--- config.mk ---
export PLATFORM = ihp-sg13g2
export DESIGN_NAME = mat_controller
export DESIGN_NICKNAME = d
export VERILOG_FILES = /design/src/rtl/mat_pkg.sv /design/src/rtl/mat_controller.sv
export SDC_FILE = /design/constraint.sdc
export NUM_CORES = 1
export LEC_CHECK = 0
export BUFFER_PORTS_ARGS = -buffer_cell sg13g2_buf_4
export CAP_MARGIN = 20
export CORE_AREA = 20 20 243 246
export CTS_CLUSTER_SIZE = 6
export DETAILED_ROUTE_END_ITERATION = 7
export DIE_AREA = 0 0 263 266
export GPL_TIMING_DRIVEN = 0
export HOLD_SLACK_MARGIN = 0.12
export SLEW_MARGIN = 0
export SYNTH_ARGS = -nofsm -noshare
export SYNTH_HDL_FRONTEND = slang
export SYNTH_SLANG_ARGS = --single-unit
export TNS_END_PERCENT = 50
--- constraint.sdc ---
create_clock -name clk -period 1.65 [get_ports clk]
set_input_delay 0.0825 -clock clk [delete_from_list [all_inputs] [get_ports clk]]
set_output_delay 0.0825 -clock clk [all_outputs]
set_load 0.05 [all_outputs]
--- src/rtl/mat_pkg.sv ---
// Shared widths, FSM state encoding and the saturating hit-counter helper
// for the feature-point matching sequencer.
package mat_pkg;

  localparam int PIX_W   = 64;
  localparam int DB_W    = 288;
  localparam int COORD_W = 18;
  localparam int CNT_W   = 16;

  typedef enum logic [1:0] {
    IDLE  = 2'd0,
    READ  = 2'd1,
    CHECK = 2'd2,
    DONE  = 2'd3
  } mat_state_t;

  function automatic logic [CNT_W-1:0] satInc(input logic [CNT_W-1:0] value);
    logic [CNT_W-1:0] result;
    if (value == {CNT_W{1'b1}}) begin
      result = value;
    end else begin
      result = value + {{(CNT_W-1){1'b0}}, 1'b1};
    end
    return result;
  endfunction

endpackage

--- src/rtl/mat_controller.sv ---
// Feature-point matching sequencer: walks DB entries through the external
// matching datapath one per cycle, stopping at the first hit.
module mat_controller
  import mat_pkg::*;
#(
  parameter int DB_DEPTH = 16,
  parameter int ADDR_W   = $clog2(DB_DEPTH)
) (
  input  logic                 clk,
  input  logic                 reset,
  input  logic                 fpValid,
  output logic                 fpReady,
  input  logic [PIX_W-1:0]     fpPixel,
  input  logic [COORD_W-1:0]   fpCoord,
  output logic                 dbRdEn,
  output logic [ADDR_W-1:0]    dbAddr,
  input  logic [DB_W-1:0]      dbData,
  output logic [PIX_W-1:0]     matAdj,
  output logic [DB_W-1:0]      matDb,
  input  logic                 matPoint,
  output logic                 resValid,
  input  logic                 resReady,
  output logic                 resHit,
  output logic [ADDR_W-1:0]    resIndex,
  output logic [COORD_W-1:0]   resCoord,
  output logic                 busy,
  output logic [CNT_W-1:0]     matchCount
);

  localparam logic [ADDR_W-1:0] LAST_IDX = ADDR_W'(DB_DEPTH - 1);
  localparam logic [ADDR_W-1:0] ONE_IDX  = {{(ADDR_W-1){1'b0}}, 1'b1};

  mat_state_t        stateR;
  mat_state_t        nextStateS;
  logic [ADDR_W-1:0] idxR;
  logic              lastIdxS;

  assign lastIdxS = (idxR == LAST_IDX);

  // Next-state decode and the state-driven DB/handshake strobes
  always_comb begin
    nextStateS = stateR;
    fpReady    = 1'b0;
    busy       = 1'b1;
    resValid   = 1'b0;
    dbRdEn     = 1'b0;
    dbAddr     = {ADDR_W{1'b0}};
    matDb      = {DB_W{1'b0}};
    case (stateR)
      IDLE: begin
        fpReady = 1'b1;
        busy    = 1'b0;
        if (fpValid) begin
          nextStateS = READ;
        end else begin
          nextStateS = IDLE;
        end
      end
      READ: begin
        dbRdEn     = 1'b1;
        dbAddr     = {ADDR_W{1'b0}};
        nextStateS = CHECK;
      end
      CHECK: begin
        matDb = dbData;
        // The last-entry exit is decided before any increment, so idxR never wraps
        if (matPoint || lastIdxS) begin
          nextStateS = DONE;
        end else begin
          dbRdEn     = 1'b1;
          dbAddr     = idxR + ONE_IDX;
          nextStateS = CHECK;
        end
      end
      DONE: begin
        resValid = 1'b1;
        if (resReady) begin
          nextStateS = IDLE;
        end else begin
          nextStateS = DONE;
        end
      end
      default: begin
        nextStateS = IDLE;
      end
    endcase
  end

  // State, index counter, captured point and result registers
  always_ff @(posedge clk) begin
    if (reset) begin
      stateR     <= IDLE;
      idxR       <= {ADDR_W{1'b0}};
      matAdj     <= {PIX_W{1'b0}};
      resCoord   <= {COORD_W{1'b0}};
      resHit     <= 1'b0;
      resIndex   <= {ADDR_W{1'b0}};
      matchCount <= {CNT_W{1'b0}};
    end else begin
      stateR <= nextStateS;
      case (stateR)
        IDLE: begin
          if (fpValid) begin
            matAdj   <= fpPixel;
            resCoord <= fpCoord;
          end
        end
        READ: begin
          idxR <= {ADDR_W{1'b0}};
        end
        CHECK: begin
          if (matPoint) begin
            resHit     <= 1'b1;
            resIndex   <= idxR;
            matchCount <= satInc(matchCount);
          end else if (lastIdxS) begin
            resHit   <= 1'b0;
            resIndex <= {ADDR_W{1'b0}};
          end else begin
            idxR <= idxR + ONE_IDX;
          end
        end
        default: begin
          idxR <= idxR;
        end
      endcase
    end
  end

endmodule

Yosys cells after proc, flatten, opt, wreduce, memory -nomap -nowiden
Index checks and enable logic that the tools add are counted.

storage, ports and cells
  bits in registers = 109
  latch bits = 0
  memory bits (writable) = 0
  ROM bits = 0
  memories kept = 0

operators by class
  add/sub/neg operators = 2
  $mul = 0
  div/mod/pow operators = 0
  $lt $le $gt $ge = 0
  eq/ne operators = 7
  shift operators = 0
  mux-type cells = 19
  bitwise operators = 1
  reduce and logical (&&, ||, !) cells = 8

operators by type and width
  operator                 number
  $mux W288                1
  $mux W4                  6
  $add A16 B1 Y16 const B  1
  $eq A16 B16 Y1 const B   1
  $mux W1                  8
  $pmux W2 S4              1
  $pmux W4 S2              1
  $reduce_and A3 Y1        2
  $add A4 B1 Y4 const B    1
  $eq A2 B2 Y1 const B     2
  $eq A4 B4 Y1 const B     1
  $ne A2 B2 Y1 const B     2
  $reduce_and A2 Y1        2
  $reduce_bool A2 Y1       2
  $eq A2 B1 Y1 const B     1
  $logic_not A2 Y1         1
  $mux W2                  1
  $pmux W1 S2              1
  $logic_or A1 B1 Y1       1
  $not A1 Y1               1

Logic depth before layout (Yosys ltp)
Gate-level depths: netlist (run 1).

  depth after elaboration = 4
  mapped depth = 8

Worst setup path after synthesis (run 1)
OpenSTA, ideal clock, no wires.

  kind = flip-flop to flip-flop
  from = register matchCount[4]
  to = register matchCount[12]
  library setup time = 0.122 ns
  data arrival time = 1.186 ns
  required time = 1.528 ns
  setup slack = 0.342 ns
  cell stages (with the launch flop) = 6
  clock period less this slack = 1.308 ns
  path through = dfrbpq_1 > nand4_1 > or4_1 > buf_4 > nor4_2 > mux2_1

between the ends
  word-level cells in the longest chain between the ends = 3
  elaborated cells between the ends (all ways) = 4
  those cells by class = add/sub: 1; eq/ne: 1; bitwise: 1; reduce/logical: 1

RTL lines
  element                                                                  line                   RTL
  start: declaration                                                       mat_controller.sv:27   output logic [CNT_W-1:0] matchCount
  start signal: assignment                                                 mat_controller.sv:98   matchCount <= {CNT_W{1'b0}};
  start signal: assignment                                                 mat_controller.sv:115  matchCount <= satInc(matchCount);
  parallel branches: the longest is 3 deep, another holds $add A16 B1 Y16  -

Several ways; the timed one is not identified.
A chain may end at the register's enable or synchronous reset.

Worst setup path after layout (run 1)
  from = register stateR[1]
  to = output matDb[220]

between the ends
  word-level cells in the longest chain between the ends = 2

RTL lines
  element                   line                   RTL
  start: declaration        mat_controller.sv:33   mat_state_t stateR;
  start signal: assignment  mat_controller.sv:100  stateR <= nextStateS;
  $eq A2 B2 Y1              mat_controller.sv:49   case (stateR)
  $mux W288                 mat_controller.sv:49
  end: declaration          mat_controller.sv:19   output logic [DB_W-1:0] matDb,

Every way passes these cells.

==> results.toml, run 1 <==
[outcome]
status = "complete, but fails checks"
violations = "fanout limit"

[synthesis]
synth.ff_latch_count = 109
synthFlopType = "dfrbpq_1"
synthTopCellsByArea = "dfrbpq_1 (45%), and2_1 (23%), nand2_1 (11%)"
synth_top_area_share_pct = 45.34
synth.avg_cell_area_um2 = 13.90
synth_common_cells = "and2_1 (295), nand2_1 (174), dfrbpq_1 (109)"
synth_area_mm2 = 0.01178
yosys_warnings = 1
synth_cells = 847
ys_seq_area_share_pct = 45.34
synth_comb_area_leader = "simple AND/OR/NAND/NOR gates"
yosysMostFrequentCell = "and2_1"
synth-compound-area-share_pct = 9.119
yosys.area_share.simple_pct = 38.79
synth.area.mux_share_pct = 0.7857
synth_top_area_cell = "dfrbpq_1"
synth_xor_area_share_pct = 0.2465
synth_cell_types = 33

[power_and_ir_drop]
p_leak_nw = 1709
p_per_area_mw_per_mm2 = 335.1
p_total_mw = 9.262
peakVddDrop_v = 0.004196

[worst_setup_path]
critical_path_arrival_ns = 1.49
crit_slowest_cell = "dfrbpq_2"
r2r-start = "stateR[1]$_SDFF_PP0_"
path_cells = "buf_8, nor2b_2, buf_4, buf_8, buf_8, buf_8, buf_2, and2_1, buf_4"
crit_family = "buffers and inverters"
required_ns = 1.57
critPathLaunch = "stateR[1]$_SDFF_PP0_"
worst_setup_path_end_kind = "primary output"
start_kind = "flip-flop"
worst-path-buf-inv = 7
setup.worst_path.class = "flip-flop to primary output"
crit_top_cell = "buf_8"
worstPathMaxFanout = 8
cpPeakStageDelay_ns = 0.19

[placed_design]
hpwl_um = 75230
dpl-instance-area_mm2 = 0.02422
post-place-ws_ns = -0.2491
routabilityCongestion = 0.7865
io_buffers = 772

[floorplanning]
pin_count = 774
coreArea_mm2 = 0.04967
taps = 0
die_h_um = 266
initial_core_util_pct = 23.71
die_width_um = 263
rows = 59
die_area_mm2 = 0.06996

[route]
wl_metal2_um = 35630
metal4_length_um = 2189
vias = 9893
vias_per_cell = 5.215
dr.pass1.iters = 4
metal3_length_um = 45170
drtAntennaViolNets = 0
initialDrtViolationCount = 573
drc = 0
wl_per_cell_um = 44.54
routed_wl_um = 84500

[sta]
whs_ns = 0.1630
hold_violations = 0
relSlewSlack_pct = 86.98
fmax_ghz = 0.6360
setup_violations = 0
min_period_ns = 1.572
setup_ws_ns = 0.07757
fin_skew_ns = 0.007098
fin_crit_sh_pct = 95.30
drv_fanout = 1
maxSlewViolCount = 0
tightest_slew_ns = 0.3265

[clock_tree]
cts.clk_slew.worst_paths_ns = 0.03
clk_latency_ns = 0.31
cts.path.max_buffers = 2
root_buffer = "buf_8"
htree_levels = 4
cts_buffers = 17
cts_sinks = 109
cts_tree = "built"

[finish]
final_area_mm2 = 0.02764
antenna_cells = 0
area_growth_pct = 134.7
layout-drive-gt1-share_pct = 46.71
fin_nets = 2271
final_util_pct = 55.65

[global_route]
antenna_found_initial = 0
grt_overflow_total = 0
grt_max_degree = 17
first_global_vias = 10587
track_usage_pct = 15.39
grt_first_pass_wirelength_um = 109200

[worst_hold_path]
min_from = "fpValid"
hp-class = "primary input to flip-flop"

[run]
drv_cap = 0
-- layer usage --
metal	track usage, %	vias up	part of all wire, %
Metal5	0.9994	-	1.8
Metal4	0.5356	32	2.6
Metal3	29.44	278	53
Metal2	30.43	4834	42
Metal1	-	4749	-
-- power breakdown --
group          switching [mW]  total [mW]  internal, mW
logic                    1.74        3.21          1.47
registers              0.0528        3.82          3.76
clock network           0.777        2.24          1.46
total                    2.57        9.26          6.69
-- final timing paths --
kind	to	slack, ns	cells past startpoint
max	matDb[220]	0.08	9
max reg2reg	matAdj[32]$_SDFFE_PP0P_	0.15	9
min	matAdj[18]$_SDFFE_PP0P_	0.16	5
min reg2reg	resCoord[1]$_SDFFE_PP0P_	0.30	2
-- worst register-to-register path, stage by stage (launching register included) --
cell      delay [ns]
dfrbpq_2        0.19
buf_8           0.08
nor2_2          0.07
nand2_1         0.05
buf_1           0.13
buf_1           0.26
buf_1           0.17
buf_1           0.20
nand2_1         0.12
a21oi_1         0.11
-- state kept, by name (all words and copies together) (netlist names) --
register / flops
resCoord: 18
idxR: 4
matAdj: 64
resIndex: 4
matchCount: 16
stateR: 2
resHit: 1
-- cell type report --
cell class                 count  area, um2
buffer                        71      682.2
clock buffer                  17      749.3
clock inverter                 3      16.33
fill                        2727      22030
inverter                       8      43.55
multi-input combinational    658       5819
sequential                   109       5342
tie                          109      791.1
timing repair buffer         922      14200
-- kinds of logic (layout without fill, tap and decap cells) --
| family | after synthesis | in the layout |
|---|---|---|
| other cells | 1 | 109 |
| mux | 5 | 5 |
| flops | 109 | 109 |
| buf+inv | 79 | 1021 |
| compound gates | 117 | 117 |
| simple gates | 534 | 534 |
| xor+xnor | 2 | 2 |
-- per-stage QoR --
| step | setup TNS (ns) | cells |
|---|---|---|
| after floorplan | 0 | 955 |
| after global routing | -0.02406 | 1897 |
| after global placement | 0 | 1727 |
| final | 0 | 1897 |
| after CTS | 0 | 1895 |
| after detailed placement | -20.02 | 1789 |
-- cells in the final DEF (no fill, tap or decap) --
cell type      synthesis  routed
nor3_1                10      10
nor4_1                 2       2
mux2_1                 4       4
buf_2                 33      29
buf_16                 0      16
or2_1                  1       1
buf_4                  2     692
nand4_1                3       3
nor2b_1                7       6
dfrbpq_2               0       1
mux2_2                 1       1
tiehi                  1     109
or3_1                  2       2
and2_1               295     267
nor3_2                 1       1
and4_1                 2       2
o21ai_1                9       9
nand3b_1               2       2
nor4_2                 2       2
nand2b_1               3       3
dfrbpq_1             109     108
nor2b_2                0       1
dlygate4sd3_1          0      85
inv_1                  8      11
and2_2                 0      28
buf_1                 34      75
or4_1                  1       1
xnor2_1                1       1
a21o_1                 1       1
a21oi_1              102     102
or2_2                  1       1
buf_8                  2     113
nand2_1              174     174
xor2_1                 1       1
nand3_1                7       7
a22oi_1                5       5
nor2_2                 1       1
nor2_1                20      20
-- timing repair --
item / CTS / global route
setup buffers: 1 / 1
pin swaps: 5 / 14
gates resized for setup: 91 / 94
endpoints found under the hold margin: 88 / 0
hold buffers: 85 / 0
setup endpoints to repair: 297 / 168
No activity file was read; power rests on OpenSTA's default activity.
==> run 2: changes to the inputs <==
--- a/config.mk
+++ b/config.mk
@@ -7,10 +7,10 @@
 export LEC_CHECK = 0
 export BUFFER_PORTS_ARGS = -buffer_cell sg13g2_buf_4
 export CAP_MARGIN = 20
-export CORE_AREA = 20 20 243 246
+export CORE_AREA = 20 20 245 248
 export CTS_CLUSTER_SIZE = 6
 export DETAILED_ROUTE_END_ITERATION = 7
-export DIE_AREA = 0 0 263 266
+export DIE_AREA = 0 0 265 268
 export GPL_TIMING_DRIVEN = 0
 export HOLD_SLACK_MARGIN = 0.12
 export SLEW_MARGIN = 0
==> constraint.sdc (replaced) <==
create_clock -name clk -period 1.7 [get_ports clk]
set_input_delay 0.085 -clock clk [delete_from_list [all_inputs] [get_ports clk]]
set_output_delay 0.085 -clock clk [all_outputs]
set_load 0.05 [all_outputs]
==> results.toml, run 2 (same netlist as run 1, synthesis figures left out) <==
[outcome]
status = "complete, but fails checks"
violations = "fanout limit"

[finish]
largest-register = "matAdj"
mostFrequentLayoutCells = "buf_4 (762), and2_1 (290), nand2_1 (174), dfrbpq_1 (109), tiehi (109)"
reg_top3 = "matAdj: 64 flops, resCoord: 18 flops, matchCount: 16 flops"
final_common_cell = "buf_4"
antenna_cells = 0
area_growth_pct = 127.5
largest_register_ffs = 64
layout-drive-gt1-share_pct = 45.49
fin_nets = 2271

[clock_tree]
cts_sinks = 109
htree_levels = 4
clk_latency_ns = 0.31
cts.path.max_buffers = 2
root_buffer = "buf_8"
cts_tree = "built"
cts.clk_slew.worst_paths_ns = 0.03
cts_buffers = 17

[power_and_ir_drop]
p_leak_nw = 1762
p_per_area_mw_per_mm2 = 331.2
peakVddDrop_v = 0.003886

[worst_setup_path]
path_cells = "buf_8, nor2b_2, buf_8, buf_8, buf_2, buf_2, buf_1, and2_1, buf_4"
reg2reg_slack_ns = 0.23
worst_setup_path_end_kind = "primary output"
ff2ff_path_depth = 10
r2r-start = "stateR[1]$_SDFF_PP0_"
crit_top_cell = "buf_8"
reg2reg_to = "resCoord[2]$_SDFFE_PP0P_"
crit_slowest_cell = "dfrbpq_1"
cpPeakStageDelay_ns = 0.19
start_kind = "flip-flop"
required_ns = 1.62
worstPathMaxFanout = 8
critical_path_arrival_ns = 1.54
setup.worst_path.class = "flip-flop to primary output"

[worst_hold_path]
min_from = "fpValid"
holdPathEnd = "matAdj[18]$_SDFFE_PP0P_"
min_path_cells = 5
hp-class = "primary input to flip-flop"

[floorplanning]
pin_count = 774
die_h_um = 268
die_width_um = 265
taps = 0
die_area_mm2 = 0.07102
rows = 59
coreArea_mm2 = 0.05010
initial_core_util_pct = 23.51

[sta]
drv_fanout = 1
fin_crit_sh_pct = 95.51
fin_skew_ns = 0.01438
whs_ns = 0.1497
hold_violations = 0
min_period_ns = 1.624
maxSlewViolCount = 0
fmax_ghz = 0.6159
setup_violations = 0
tightest_slew_ns = 0.3532
setup_tns_ns = 0
relSlewSlack_pct = 85.91

[route]
wl_per_cell_um = 44.45
dr.pass1.iters = 4
initialDrtViolationCount = 538
drtAntennaViolNets = 0
vias_per_cell = 5.223
routed_wl_um = 84330
vias = 9908
drc = 0

[global_route]
first_global_vias = 10706
antenna_found_initial = 0
grt_first_pass_wirelength_um = 109300
grt_max_degree = 17
grt_overflow_total = 0
track_usage_pct = 15.07

[placed_design]
io_buffers = 772
hpwl_um = 75550
routabilityCongestion = 0.7785

[run]
drv_cap = 0
[run 2: cell count changes in the layout (fill, tap and decap cells not counted)]
cell	delta
dfrbpq_1	+1
buf_8	-82
dfrbpq_2	-1
buf_1	-1
and2_2	-23
buf_2	+13
and2_1	+23
buf_4	+70
[run 2: how the worst max path moves through the flow]
| stage | startpoint | to | slack [ns] | cells past startpoint |
|---|---|---|---|---|
| 6_report | stateR[1]$_SDFF_PP0_ | matDb[180] | 0.08 | 9 |
| 2_1_floorplan | matchCount[4]$_SDFFE_PP0P_ | matchCount[12]$_SDFFE_PP0P_ | 0.39 | 5 |
| 4_1_cts | stateR[1]$_SDFF_PP0_ | matDb[130] | 0.005 | 10 |
| 3_5_place_dp | stateR[1]$_SDFF_PP0_ | matDb[271] | -0.10 | 10 |
| 3_3_place_gp | stateR[1]$_SDFF_PP0_ | matDb[185] | 0.36 | 7 |
| 5_1_grt | stateR[1]$_SDFF_PP0_ | matDb[150] | -0.01 | 10 |
[run 2: final cells by class]
type | count | area [um2]
fillers | 2791 | 23310
repair buffers | 922 | 13430
multi-input cells | 658 | 5777
flip-flops and latches | 109 | 5340
tie cells | 109 | 791.1
clock buffers | 17 | 749.3
plain buffers | 71 | 642.3
inverters | 8 | 43.55
clock inverters | 3 | 16.33
[run 2: repair_timing]
item,4_1_cts,5_1_grt
hold buffers,85,0
gates resized for setup,46,28
endpoints found under the setup margin,240,196
setup buffers,1,1
hold endpoints to repair,88,0
[run 2: per-layer routing]
layer,GRT usage [%],up-vias,wire (um)
Metal1,-,4749,-
Metal2,28.67,4754,33990
Metal3,27.86,335,43390
Metal4,1.106,70,3159
Metal5,2.381,-,3792
[run 2: stage by stage]
stage | util [%] | std cells | power, mW | cell area (um2) | setup WS, ns
global placement | 47.44 | 1727 | 6.407 | 23770 | 0.3597
detailed placement | 48.34 | 1789 | 6.477 | 24220 | -0.1033
finish | 53.48 | 1897 | 8.873 | 26790 | 0.07629
global route | 53.48 | 1897 | 9.120 | 26790 | -0.01151
CTS | 53.07 | 1895 | 8.844 | 26590 | 0.004741
floorplan | - | 955 | 5.034 | 12560 | 0.3922
[run 2: power by group]
| group | internal, mW | switching, mW |
|---|---|---|
| Combinational | 1.31 | 1.68 |
| Sequential | 3.65 | 0.0512 |
| Clock | 1.42 | 0.766 |
| Total | 6.38 | 2.49 |
[run 2: critical path: cells and delay by family, from the launching register on]
kind | cells | cell delay (ns)
buf+inv | 7 | 0.74
simple gates | 2 | 0.30
flops | 1 | 0.19
==> run 3: changes to the inputs <==
--- a/config.mk
+++ b/config.mk
@@ -17,4 +17,4 @@
 export SYNTH_ARGS = -nofsm -noshare
 export SYNTH_HDL_FRONTEND = slang
 export SYNTH_SLANG_ARGS = --single-unit
-export TNS_END_PERCENT = 50
+export TNS_END_PERCENT = 5
==> constraint.sdc (replaced) <==
create_clock -name clk -period 1.6 [get_ports clk]
set_input_delay 0.08 -clock clk [delete_from_list [all_inputs] [get_ports clk]]
set_output_delay 0.08 -clock clk [all_outputs]
set_load 0.05 [all_outputs]
==> results.toml, run 3 (same netlist as run 1, synthesis figures left out) <==
[placed_design]
place_inst = 1789
routabilityCongestion = 0.7785
hpwl_um = 75550
post-place-ws_ns = -0.1983
io_buffers = 772

[clock_tree]
cts_sinks = 109
cts.clk_slew.worst_paths_ns = 0.03
root_buffer = "buf_8"
htree_levels = 4
clk_latency_ns = 0.31
cts_buffers = 17
cts.path.max_buffers = 2
cts_tree = "built"

[sta]
relSlewSlack_pct = 86.85
rsz0062_at_grt = "true"
hold_violations = 0
min_period_ns = 1.543
tightest_slew_ns = 0.3297
fmax_ghz = 0.6482
maxSlewViolCount = 0
fin_crit_sh_pct = 96.43
drv_fanout = 1
setup_violations = 0
fin_skew_ns = 0.01316
setup_ws_ns = 0.05715

[global_route]
first_global_vias = 10820
grt-busiest-layer = "Metal2"
gr-usage-metal4_pct = 1.616
antenna_found_initial = 0
use_metal2_pct = 28.96
grt_first_pass_wirelength_um = 111000
track_usage_pct = 15.28
metal3_usage_pct = 27.83
grt_max_degree = 17
grt_overflow_total = 0

[finish]
multi_input_area_mm2 = 0.005828
antenna_cells = 0
reg_top3 = "matAdj: 64 flops, resCoord: 18 flops, matchCount: 16 flops"
layout-drive-gt1-share_pct = 47.23
area_growth_pct = 137.0
final_common_cell = "buf_4"
num-fill-cells = 2675
fin_nets = 2271
mostFrequentLayoutCells = "buf_4 (663), and2_1 (262), nand2_1 (174), buf_8 (141), tiehi (109)"
regArea_mm2 = 0.005342
largest-register = "matAdj"
largest_register_ffs = 64
final-instance-count-excl-fill = 1897

[route]
dr.pass1.iters = 4
drtAntennaViolNets = 0
routed_wl_um = 85920
wl_metal2_um = 34790
wl_per_cell_um = 45.29
drc = 0
metal4_length_um = 3710
vias_per_cell = 5.277
vias = 10010
metal3_length_um = 43280
initialDrtViolationCount = 509

[run]
drv_cap = 0

[floorplanning]
taps = 0
die_area_mm2 = 0.07102
coreArea_mm2 = 0.05010
rows = 59
pin_count = 774
die_h_um = 268
initial_core_util_pct = 23.51
die_width_um = 265

[worst_setup_path]
worst_setup_path_end_kind = "primary output"
crit_slowest_cell = "dfrbpq_2"
start_kind = "flip-flop"
worst-path-buf-inv = 8
setup.worst_path.class = "flip-flop to primary output"
crit_family = "buffers and inverters"
critical_path_arrival_ns = 1.46
cpPeakStageDelay_ns = 0.19
crit_top_cell = "buf_8"
worstPathMaxFanout = 8
crit_cells = 10
ff2ff_path_depth = 10
required_ns = 1.52
path_cells = "buf_8, nor2b_2, buf_8, buf_8, buf_8, buf_8, buf_2, buf_4, and2_1, buf_4"

[power_and_ir_drop]
p_total_mw = 9.618
p_leak_nw = 1746
p_per_area_mw_per_mm2 = 344.6
peakVddDrop_v = 0.004170

[worst_hold_path]
hp-class = "primary input to flip-flop"
min_path_cells = 5

[outcome]
status = "complete, but fails checks"
violations = "fanout limit"
[run 3: cell count changes in the layout (fill, tap and decap cells not counted)]
cell / delta
buf_2: -7
buf_4: -99
buf_8: +110
dfrbpq_1: -1
and2_2: +28
and2_1: -28
dfrbpq_2: +1
buf_1: -4
[run 3: repair_timing]
action | CTS | global route
gates cloned | 0 | 0
setup endpoints to repair | 275 | 187
hold buffers | 85 | 0
setup buffers | 2 | 0
pin swaps | 4 | 9
endpoints found under the hold margin | 88 | 0
resized for setup | 137 | 87
[run 3: worst reg2reg max path, delay by kind of cell (launching register included)]
| family | cells | stage delay (ns) |
|---|---|---|
| AOI/OAI and AO/OA | 1 | 0.08 |
| and+or+nand+nor | 3 | 0.35 |
| DFF | 1 | 0.19 |
| buffers and inverters | 6 | 0.68 |
[run 3: through the flow]
stage | instance area (um2) | hold WS [ns] | TNS [ns] | util, %
floorplan | 12560 | 0.1858 | 0 | -
global placement | 23770 | 0.2508 | 0 | 47.44
detailed placement | 24220 | 0.2538 | -15.40 | 48.34
CTS | 27360 | 0.1291 | -0.02845 | 54.61
global route | 27910 | 0.1463 | -0.07603 | 55.71
finish | 27910 | 0.1477 | 0 | 55.71
[run 3: worst paths after layout]
| path | slack (ns) | to | startpoint |
|---|---|---|---|
| worst max-delay path | 0.06 | matDb[194] | stateR[1]$_SDFF_PP0_ |
| worst max register to register | 0.18 | matAdj[11]$_SDFFE_PP0P_ | stateR[1]$_SDFF_PP0_ |
| worst min-delay path | 0.15 | matAdj[18]$_SDFFE_PP0P_ | fpValid |
| worst min register to register | 0.30 | resCoord[14]$_SDFFE_PP0P_ | resCoord[14]$_SDFFE_PP0P_ |
[run 3: final cells by class]
type / instances / share of cell area, %
repair buffers: 922 / 51.79
multi-input cells: 658 / 20.88
flip-flops and latches: 109 / 19.14
tie cells: 109 / 2.834
clock buffers: 17 / 2.685
plain buffers: 71 / 2.457
inverters: 8 / 0.1560
clock inverters: 3 / 0.05851
[run 3: power by group]
group / internal [mW] / switching (mW)
combinational: 1.55 / 1.82
clock: 1.50 / 0.807
sequential: 3.88 / 0.0547
[run 3: routing by layer]
| metal | part of all wire, % | vias to the layer above |
|---|---|---|
| Metal5 | 4.8 | - |
| Metal4 | 4.3 | 82 |
| Metal3 | 50 | 369 |
| Metal2 | 40 | 4804 |
| Metal1 | - | 4755 |
